`config.mk`:
```
export PLATFORM = ihp-sg13g2
export DESIGN_NAME = sn74_mod_counter
export DESIGN_NICKNAME = d
export VERILOG_FILES = /design/src/rtl/sn74_mod_counter.sv
export SDC_FILE = /design/constraint.sdc
export NUM_CORES = 1
export LEC_CHECK = 0
export ABC_AREA = 1
export BUFFER_PORTS_ARGS = -buffer_cell sg13g2_buf_4
export CAP_MARGIN = 15
export CORE_AREA = 17 17 80 83
export DETAILED_ROUTE_END_ITERATION = 8
export DIE_AREA = 0 0 97 100
export GPL_TIMING_DRIVEN = 0
export PLACE_DENSITY_LB_ADDON = 0.2
export SETUP_SLACK_MARGIN = 0.1
export SKIP_LAST_GASP = 1
export SYNTH_ARGS = -nofsm -noshare
export SYNTH_HDL_FRONTEND = slang
export SYNTH_SLANG_ARGS = --single-unit
```
`constraint.sdc`:
```
create_clock -name clk -period 0.8 [get_ports clk]
set_clock_uncertainty 0.05 [all_clocks]
set_input_delay 0.04 -clock clk [delete_from_list [all_inputs] [get_ports clk]]
set_output_delay 0.04 -clock clk [all_outputs]
set_load 0.01 [all_outputs]
```
`src/rtl/sn74_mod_counter.sv`:
```
// sn74_mod_counter
// Parametrised synchronous presettable up/down counter with modulus,
// parallel load, count enable and cascade carry. Chaining cout into the
// next stage's cin, with shared clk/en/up/clr, builds wider synchronous
// counters (decade, BCD, arbitrary-modulus dividers).
module sn74_mod_counter #(
    parameter int     WIDTH   = 4,
    parameter longint MODULUS = 16
) (
    input  logic             clk,
    input  logic             clr,
    input  logic             en,
    input  logic             cin,
    input  logic             up,
    input  logic             load,
    input  logic [WIDTH-1:0] din,
    output logic [WIDTH-1:0] out,
    output logic             tc,
    output logic             cout,
    output logic             wrap
);

    // Compare values are one bit wider than the counter so MODULUS = 2^WIDTH
    // (e.g. WIDTH=32) never overflows the terminal-value constant.
    localparam logic [WIDTH:0] C_MAX = (WIDTH+1)'(MODULUS - 64'sd1);

    // Reject illegal parameterisations at elaboration.
    if ((WIDTH < 1) || (WIDTH > 32) || (MODULUS < 2) ||
        (MODULUS > (64'sd1 <<< WIDTH))) begin : g_param_check
        $error("sn74_mod_counter: illegal WIDTH=%0d / MODULUS=%0d", WIDTH, MODULUS);
    end

    logic [WIDTH-1:0] r_out;
    logic             r_wrap;

    logic [WIDTH:0]   w_out_ext;
    logic [WIDTH:0]   w_din_ext;
    logic             w_at_max;
    logic             w_at_zero;
    logic             w_tc;
    logic [WIDTH-1:0] w_next;
    logic             w_wrap_next;

    assign w_out_ext = {1'b0, r_out};
    assign w_din_ext = {1'b0, din};
    assign w_at_max  = (w_out_ext == C_MAX);
    assign w_at_zero = (r_out == '0);

    // Terminal count follows up combinationally; cout gates it for cascading.
    assign w_tc = up ? w_at_max : w_at_zero;

    // Next value: load (clamped) > count > hold. Range checks use >= / >
    // so a deposited out-of-range value still lands inside 0..MODULUS-1.
    always_comb begin
        w_next      = r_out;
        w_wrap_next = 1'b0;
        if (load) begin
            w_next = (w_din_ext > C_MAX) ? C_MAX[WIDTH-1:0] : din;
        end else if (en && cin) begin
            if (up) begin
                if (w_out_ext >= C_MAX) begin
                    w_next      = '0;
                    w_wrap_next = w_at_max;
                end else begin
                    w_next = r_out + WIDTH'(1);
                end
            end else begin
                if (w_at_zero || (w_out_ext > C_MAX)) begin
                    w_next      = C_MAX[WIDTH-1:0];
                    w_wrap_next = w_at_zero;
                end else begin
                    w_next = r_out - WIDTH'(1);
                end
            end
        end
    end

    // State register; clr has top priority and also kills any wrap pulse.
    always_ff @(posedge clk) begin
        if (clr) begin
            r_out  <= '0;
            r_wrap <= 1'b0;
        end else begin
            r_out  <= w_next;
            r_wrap <= w_wrap_next;
        end
    end

    assign out  = r_out;
    assign wrap = r_wrap;
    assign tc   = w_tc;
    assign cout = w_tc && en && cin;

endmodule

```
==> results of run 1 <==
## per-layer routing
metal | vias to the layer above | wire (um) | global-route usage, %
Metal2 | 161 | 996 | 6.98
Metal1 | 225 | - | -
Metal3 | 0 | 657 | 3.49
Metal5 | - | 0 | 0
Metal4 | 0 | 0 | 0
## cell families after synthesis
| logic type | count (synthesis) |
|---|---|
| compound gates | 9 |
| xor+xnor | 1 |
| buf+inv | 6 |
| flops | 5 |
| other cells | 1 |
| simple gates | 25 |
## metrics by stage
| stage | setup TNS (ns) | hold slack, ns | util (%) |
|---|---|---|---|
| global placement | -0.370 | 0.143 | 22.9 |
| floorplan | -0.0984 | 0.0427 | - |
| CTS | -0.557 | 0.0465 | 26.7 |
| finish | -0.519 | 0.0474 | 27.5 |
| detailed placement | -0.342 | 0.142 | 22.9 |
| global route | -1.08 | 0.0496 | 27.5 |
## layout by cell type (no fill, tap or decap), types with 4 or more instances in the layout
master	instances
a21oi_1	4
buf_1	5
buf_2	8
buf_4	15
inv_1	7
nand2_1	9
nand3_1	4
tiehi	5
## worst paths after layout
check | from | to
setup / recovery | out[0]$_SDFFE_PP0P_ | cout
hold / removal | clr | out[2]$_SDFFE_PP0P_
setup reg to reg | out[0]$_SDFFE_PP0P_ | out[3]$_SDFFE_PP0P_
hold reg to reg | out[3]$_SDFFE_PP0P_ | out[3]$_SDFFE_PP0P_
## what timing repair did
item | CTS | global route
gates cloned | 0 | 0
setup endpoints to repair | 6 | 9
endpoints found under the hold margin | 3 | 0
setup buffers | 10 | 1
gates resized for setup | 4 | 6
hold buffers | 1 | 0
pin swaps | 7 | 2
## power by group
group	internal [uW]	switching [uW]	total [uW]
clock	77.3	65.7	143
combinational	87.0	62.7	150
sequential	357	8.35	365
total	521	137	658
## sequential cells by signal, summed over array words and instances, names as in the netlist
name  cells
out       4
wrap      1
## final cells by class
cell class | instances | area share [%]
clock buffers | 3 | 2.62
multi-input cells | 35 | 31.2
clock inverters | 1 | 0.524
tie cells | 5 | 3.49
inverters | 6 | 3.14
repair buffers | 28 | 34.9
flip-flops and latches | 5 | 24.1
## critical path, delay by kind of cell (launching register included)
| family | cells | cell delay (ns) |
|---|---|---|
| buffers and inverters | 1 | 0.09 |
| AOI/OAI and AO/OA | 1 | 0.14 |
| DFF | 1 | 0.20 |
| and+or+nand+nor | 3 | 0.29 |
==> impl_metrics.csv, run 1 <==
group,metric,value,unit
power,vdd_ir_drop_max,0.00226,V
placed_design,dp_hpwl,1.22,mm
setup_path,cp_data_arrival_time,0.86,ns
layout,regArea,250,um^2
global_route,grt_usage,2.48,%
setup_path,setup.worst_path.end_class,"output port",
routing,ant_nets,0,
power,p_leak,0.174,uW
global_route,grt_pass1_vias,424,
setup_path,crit_type,"reg2out",
sta,grt_setup_unrepaired,"yes",
clock_tree,numCtsBuffers,3,
layout,area_growth,73.6,%
yosys,synth_top_cell_by_area,"dfrbpq_1",
setup_path,cpMaxStageDelayCell,"dfrbpq_2",
yosys,synth.most_common_cell,"nand2_1",
sta,final-max-slew-violation-count,0,
sta,drv_fanout,0,
layout,fillerInstances,283,
yosys,synth_mux_area_share,0,%
yosys,synthFlopType,"dfrbpq_1",
floorplan,rows,16,
yosys,synth_compound_area_share,14.5,%
clock_tree,insertion_delay,0.14,ns
sta,timing.final.crit_share,118,%
yosys,synth_warnings,1,
sta,fmax,1060,MHz
floorplan,core_area,3770,um^2
placed_design,place_inst,67,
clock_tree,cts_tree,"built",
run_status,violations,"negative setup slack",
routing,vias,386,
setup_path,critPathMaxStageDelay,0.20,ns
yosys,yosysSeqAreaShare,40.9,%
yosys,synthTopCellsByArea,"dfrbpq_1 (41%), nand2_1 (12%), a21oi_1 (6.1%)",
yosys,ys_seq_elements,5,
routing,routedWlPerCell,19.9,um
clock_tree,cts_root_buffer,"buf_2",
yosys,yosysTopAreaCellShare,40.9,%
run,cap_violations,0,
sta,post-route-min-period,0.948,ns
sta,hold_violations,0,
run_status,status,"finished, violations left",
hold_path,hp-class,"in2reg",
floorplan,start_util,15.9,%
floorplan,die_y,100,um
sta,maxSlewHeadroom,91.3,%
layout,drive_gt1_share,38.6,%
layout,nets,94,
setup_path,reg2reg_slack,-0.10,ns
yosys,synth-simple-area-share,35.5,%
sta,finalSetupViolCount,5,
routing,dr.first_iter.drc_count,18,
yosys,synth_cell_types,17,
floorplan,io_pins,17,
floorplan,taps,0,
setup_path,rr_worst_depth,7,
power,power.total,658,uW
placed_design,place_ws,-0.120,ns
layout,fin_area,1040,um^2
floorplan,die-area,9700,um^2
sta,fin_ws,-0.148,ns
yosys,syn_inst,47,
routing,via_per_inst,4.65,
routing,firstDrtPassIters,2,
layout,stdcell_count,83,
placed_design,place_area,864,um^2
layout,multi_input_comb_area,325,um^2
sta,worst-slew-pin-transition,0.219,ns
setup_path,worstPathRequired,0.71,ns
clock_tree,htreeDepth,1,
clock_tree,cts_sinks,5,
yosys,synthesis.area,599,um^2
yosys,synth_xor_area_share,2.42,%
power,power_density,633,nW/um^2
floorplan,die_w,97,um
hold_path,hold_depth,3,
setup_path,cp_max_fo,3,
global_route,grt_max_degree,7,
yosys,synth.avg_cell_area,12.7,um^2
clock_tree,clkSlewWorstSetupHoldPaths,0.04,ns
clock_tree,cts_buffer_depth,2,
placed_design,gp_congestion,0.473,
setup_path,path_cells,"nor2_2 -> nand3_1 -> o21ai_1 -> and2_1 -> buf_4",
routing,routed_wl,1.65,mm
layout,num_antenna_cells,0,
global_route,antenna_found_initial,0,
setup_path,startpoint_type,"flip-flop",
yosys,synth_commonest_cells,"nand2_1 (10), inv_1 (6), dfrbpq_1 (5)",
yosys,synth_comb_area_leader,"simple AND/OR/NAND/NOR gates",
routing,remaining_drc_errors,0,
global_route,gr-total-overflow,0,
placed_design,numPortBuffers,16,
global_route,grt_pass1_wl,2.48,mm
Note: power is estimated with default switching activity, not from simulation.
==> run 2: changes to the inputs <==
SKIP_LAST_GASP = unset   (was 1)
==> impl_metrics.csv, run 2 (synthesis gave the netlist of run 1 again) <==
group,metric,value,unit
run_status,status,"finished, violations left",
run_status,violations,"negative setup slack",
routing,dr.first_iter.drc_count,9,
floorplan,die-area,9700,um^2
setup_path,path_cells,"nor2_2 -> nand3_1 -> o21ai_1 -> and2_1 -> buf_4",
clock_tree,cts_root_buffer,"buf_2",
sta,timing.final.crit_share,118,%
setup_path,crit_type,"reg2out",
sta,hold_violations,0,
sta,finalSetupViolCount,5,
layout,area_growth,73.9,%
clock_tree,numCtsBuffers,3,
placed_design,gp_congestion,0.473,
setup_path,r2r_end,"out[3]$_SDFFE_PP0P_",
clock_tree,clkSlewWorstSetupHoldPaths,0.04,ns
run,cap_violations,0,
floorplan,start_util,15.9,%
layout,num_antenna_cells,0,
routing,routed_wl,1.66,mm
sta,final-max-slew-violation-count,0,
hold_path,min-delay-start,"clr",
setup_path,path_buf_inv,1,
routing,vias,395,
global_route,grt_usage,2.47,%
floorplan,io_pins,17,
floorplan,rows,16,
routing,firstDrtPassIters,4,
routing,routedWlPerCell,20.0,um
global_route,grt_max_degree,7,
setup_path,setup.worst_path.end_class,"output port",
floorplan,die_y,100,um
setup_path,rr_worst_depth,7,
sta,worst-slew-pin-transition,0.234,ns
routing,metal4_wirelength,0,um
routing,dr_wl_metal3,665,um
setup_path,startpoint_type,"flip-flop",
setup_path,crit_family,"simple AND/OR/NAND/NOR gates",
sta,post-route-min-period,0.946,ns
layout,final_cell_mix,"buf_4 (15), nand2_1 (9), buf_2 (9), inv_1 (7), tiehi (5)",
setup_path,cp_max_fo,3,
power,vdd_ir_drop_max,0.00277,V
layout,nets,94,
layout,final_util,27.6,%
global_route,grt_pass1_vias,421,
layout,fin_area,1040,um^2
floorplan,core_area,3770,um^2
placed_design,place_area,864,um^2
power,power_density,633,nW/um^2
clock_tree,cts_sinks,5,
setup_path,reg2reg_slack,-0.10,ns
routing,via_per_inst,4.76,
hold_path,hold_depth,3,
floorplan,taps,0,
setup_path,worstPathRequired,0.71,ns
layout,drive_gt1_share,39.8,%
routing,ant_nets,0,
sta,fmax,1060,MHz
hold_path,hold_end,"out[2]$_SDFFE_PP0P_",
layout,largest_reg_flops,4,
routing,remaining_drc_errors,0,
placed_design,numPortBuffers,16,
hold_path,hp-class,"in2reg",
global_route,grt_pass1_wl,2.47,mm
setup_path,cp_data_arrival_time,0.86,ns
floorplan,die_w,97,um
placed_design,dp_hpwl,1.22,mm
layout,layout_commonest_cell,"buf_4",
global_route,gr-total-overflow,0,
setup_path,regToRegStartpoint,"out[0]$_SDFFE_PP0P_",
routing,wirelength_metal2,994,um
clock_tree,cts_tree,"built",
clock_tree,insertion_delay,0.14,ns
sta,fin_ws,-0.146,ns
setup_path,cpMaxStageDelayCell,"dfrbpq_2",
setup_path,critical_path.startpoint,"out[0]$_SDFFE_PP0P_",
power,p_leak,0.174,uW
clock_tree,cts_buffer_depth,2,
sta,maxSlewHeadroom,90.7,%
clock_tree,htreeDepth,1,
sta,drv_fanout,0,
sta,grt_setup_unrepaired,"yes",
setup_path,critPathMaxStageDelay,0.20,ns
placed_design,place_ws,-0.120,ns
global_route,antenna_found_initial,0,
[run 2: cell types whose count changed in the layout (fill, tap and decap cells not counted)]
| cell | change |
|---|---|
| buf_1 | -1 |
| buf_2 | +1 |
[run 2: worst max-delay path by stage]
| stage | slack [ns] | endpoint | cells after the start |
|---|---|---|---|
| after detailed placement | -0.12 | wrap$_SDFF_PP0_ | 4 |
| after global routing | -0.23 | cout | 5 |
| after floorplan | -0.09 | wrap$_SDFF_PP0_ | 4 |
| after CTS | -0.16 | cout | 5 |
| final | -0.15 | cout | 5 |
| after global placement | -0.13 | wrap$_SDFF_PP0_ | 4 |
[run 2: layer usage]
layer,global-route usage [%],part of all wire (%),up-vias
Metal4,0,0,0
Metal2,6.93,60,170
Metal1,-,-,225
Metal5,0,0,-
Metal3,3.49,40,0
[run 2: worst register-to-register path: stages, from the launching register on]
cell and delay [ns]:
dfrbpq_2 0.20, nor2_2 0.07, nand3_1 0.09, buf_1 0.09, buf_2 0.07, nand3_1 0.04, nand3_1 0.08, a21oi_1 0.09
[run 2: stage by stage]
| stage | setup TNS (ns) | total power [uW] | hold slack (ns) | instances |
|---|---|---|---|---|
| 3_5_place_dp | -0.342 | 482 | 0.142 | 67 |
| 2_1_floorplan | -0.0984 | 417 | 0.0427 | 51 |
| 3_3_place_gp | -0.370 | 482 | 0.143 | 67 |
| 6_report | -0.513 | 659 | 0.0474 | 83 |
| 4_1_cts | -0.557 | 653 | 0.0465 | 82 |
| 5_1_grt | -0.995 | 689 | 0.0496 | 83 |
[run 2: power breakdown]
part	internal, uW	total [uW]	switching [uW]
Combinational	87.7	151	63.5
Sequential	357	365	8.14
Clock	77.3	143	65.5
Total	522	659	137
[run 2: repair_timing]
| action | 4_1_cts | 5_1_grt |
|---|---|---|
| pin swaps | 7 | 4 |
| setup buffers | 10 | 1 |
| hold endpoints to repair | 3 | 0 |
| gates resized for setup | 5 | 6 |
| setup endpoints to repair | 6 | 9 |
| hold buffers | 1 | 0 |
[run 2: area by class of cell]
type / count / area (um^2)
Clock inverter: 1 / 5.44
Tie cell: 5 / 36.3
Fill cell: 283 / 2730
Multi-Input combinational cell: 35 / 325
Sequential cell: 5 / 250
Clock buffer: 3 / 27.2
Timing Repair Buffer: 28 / 365
Inverter: 6 / 32.7
==> run 3: changes to the inputs <==
clock period = 1 ns   (was 0.8 ns; I/O delays follow)
==> impl_metrics.csv, run 3 (synthesis gave the netlist of run 1 again) <==
group,metric,value,unit
setup_path,startpoint_type,"flip-flop",
floorplan,rows,16,
layout,final_cell_mix,"buf_4 (16), buf_1 (11), nand2_1 (9), inv_1 (7)",
setup_path,cp_data_arrival_time,0.89,ns
layout,drive_gt1_share,34.9,%
routing,via_per_inst,4.85,
power,vdd_ir_drop_max,0.00242,V
global_route,grt_usage,2.64,%
floorplan,start_util,15.9,%
clock_tree,cts_tree,"built",
layout,largest_reg_flops,4,
floorplan,io_pins,17,
sta,drv_fanout,0,
routing,ant_nets,0,
setup_path,critPathMaxStageDelay,0.20,ns
routing,dr.first_iter.drc_count,18,
layout,nets,97,
sta,final-max-slew-violation-count,0,
layout,final_util,27.8,%
hold_path,hold_depth,3,
power,switching_share,20.8,%
setup_path,cp_max_fo,3,
power,power_density,500,nW/um^2
setup_path,path_cells,"nor2_2 -> nand3_1 -> o21ai_1 -> and2_1 -> buf_4",
routing,remaining_drc_errors,0,
layout,num_antenna_cells,0,
floorplan,core_area,3770,um^2
power,power.total,525,uW
layout,fillerInstances,279,
hold_path,hold_end,"out[0]$_SDFFE_PP0P_",
routing,routed_wl,1.66,mm
setup_path,worstPathRequired,0.90,ns
routing,routedWlPerCell,19.3,um
clock_tree,cts_root_buffer,"buf_2",
power,p_seq_share,55.7,%
clock_tree,clkSlewWorstSetupHoldPaths,0.04,ns
run,cap_violations,0,
run_status,status,"completed",
setup_path,regToRegStartpoint,"out[1]$_SDFFE_PP0P_",
sta,fin_ws,0.00793,ns
sta,fmax,1010,MHz
setup_path,critical_path.startpoint,"out[1]$_SDFFE_PP0P_",
placed_design,gp_congestion,0.473,
sta,maxSlewHeadroom,91.9,%
sta,post-route-min-period,0.992,ns
sta,hold_violations,0,
layout,stdcell_count,86,
setup_path,cpMaxStageDelayCell,"dfrbpq_2",
hold_path,hp-class,"in2reg",
placed_design,dp_hpwl,1.22,mm
power,p_int,416,uW
setup_path,path_buf_inv,1,
clock_tree,htreeDepth,1,
layout,fin_area,1050,um^2
power,p_leak,0.174,uW
sta,finalSetupViolCount,0,
layout,area_growth,75.5,%
placed_design,place_inst,67,
sta,timing.final.crit_share,99.2,%
setup_path,setup.worst_path.end_class,"output port",
global_route,antenna_found_initial,0,
sta,worst-slew-pin-transition,0.204,ns
floorplan,taps,0,
floorplan,die_w,97,um
floorplan,die-area,9700,um^2
global_route,gr-total-overflow,0,
hold_path,min-delay-start,"din[0]",
clock_tree,numCtsBuffers,3,
setup_path,rr_worst_depth,8,
sta,grt_setup_unrepaired,"yes",
setup_path,r2r_end,"out[3]$_SDFFE_PP0P_",
power,power.share.clock,21.7,%
placed_design,place_ws,0.0686,ns
clock_tree,cts_buffer_depth,2,
routing,vias,417,
power,combPwrFrac,22.6,%
clock_tree,insertion_delay,0.14,ns
setup_path,reg2reg_slack,0.03,ns
clock_tree,cts_sinks,5,
floorplan,die_y,100,um
setup_path,crit_type,"reg2out",
setup_path,crit_family,"simple AND/OR/NAND/NOR gates",
routing,firstDrtPassIters,2,
placed_design,place_area,862,um^2
global_route,grt_max_degree,7,
placed_design,numPortBuffers,16,
global_route,grt_pass1_wl,2.68,mm
layout,layout_commonest_cell,"buf_4",
global_route,grt_pass1_vias,435,
power,p_sw,109,uW
## run 3: worst max-delay path by stage
stage                      endpoint  slack (ns)  cells after the start
floorplan           wrap$_SDFF_PP0_        0.10                      4
global placement    wrap$_SDFF_PP0_        0.06                      4
detailed placement  wrap$_SDFF_PP0_        0.07                      4
CTS                            cout        0.02                      5
global route                   cout       -0.10                      5
finish                         cout       0.008                      5
## run 3: routing by layer
metal,track usage (%),up-vias,wire [um]
Metal1,-,233,-
Metal2,7.83,176,1030
Metal3,3.30,8,600
Metal4,0.160,0,33
Metal5,0,-,0
## run 3: what timing repair did
item,CTS,global route
setup buffers,13,1
resized for setup,3,6
hold endpoints to repair,1,0
pin swaps,9,5
setup endpoints to repair,4,5
hold buffers,1,0
## run 3: final cells by class
type | instances | area (um^2) | area share [%]
Timing Repair Buffer | 31 | 370 | 35.2
Sequential cell | 5 | 250 | 23.8
Multi-Input combinational cell | 35 | 328 | 31.3
Clock inverter | 1 | 5.44 | 0.518
Inverter | 6 | 32.7 | 3.11
Clock buffer | 3 | 27.2 | 2.59
Tie cell | 5 | 36.3 | 3.45
## run 3: stage by stage
stage          hold slack, ns  setup TNS (ns)
6_report               0.0853               0
5_1_grt                0.0865          -0.293
4_1_cts                0.0768               0
3_5_place_dp            0.152               0
2_1_floorplan          0.0527               0
3_3_place_gp            0.153               0
## run 3: power by group through the flow
stage / Combinational [uW] / Clock [uW] / Sequential, uW
finish: 119 / 114 / 293
CTS: 109 / 117 / 292
floorplan: 36.2 / 0 / 297
detailed placement: 86.8 / 0 / 297
global placement: 87.4 / 0 / 297
global route: 132 / 125 / 294
## run 3: worst min-delay path, stage by stage
cell	delay, ns
buf_4	0.06
a22oi_1	0.08
a21oi_1	0.06
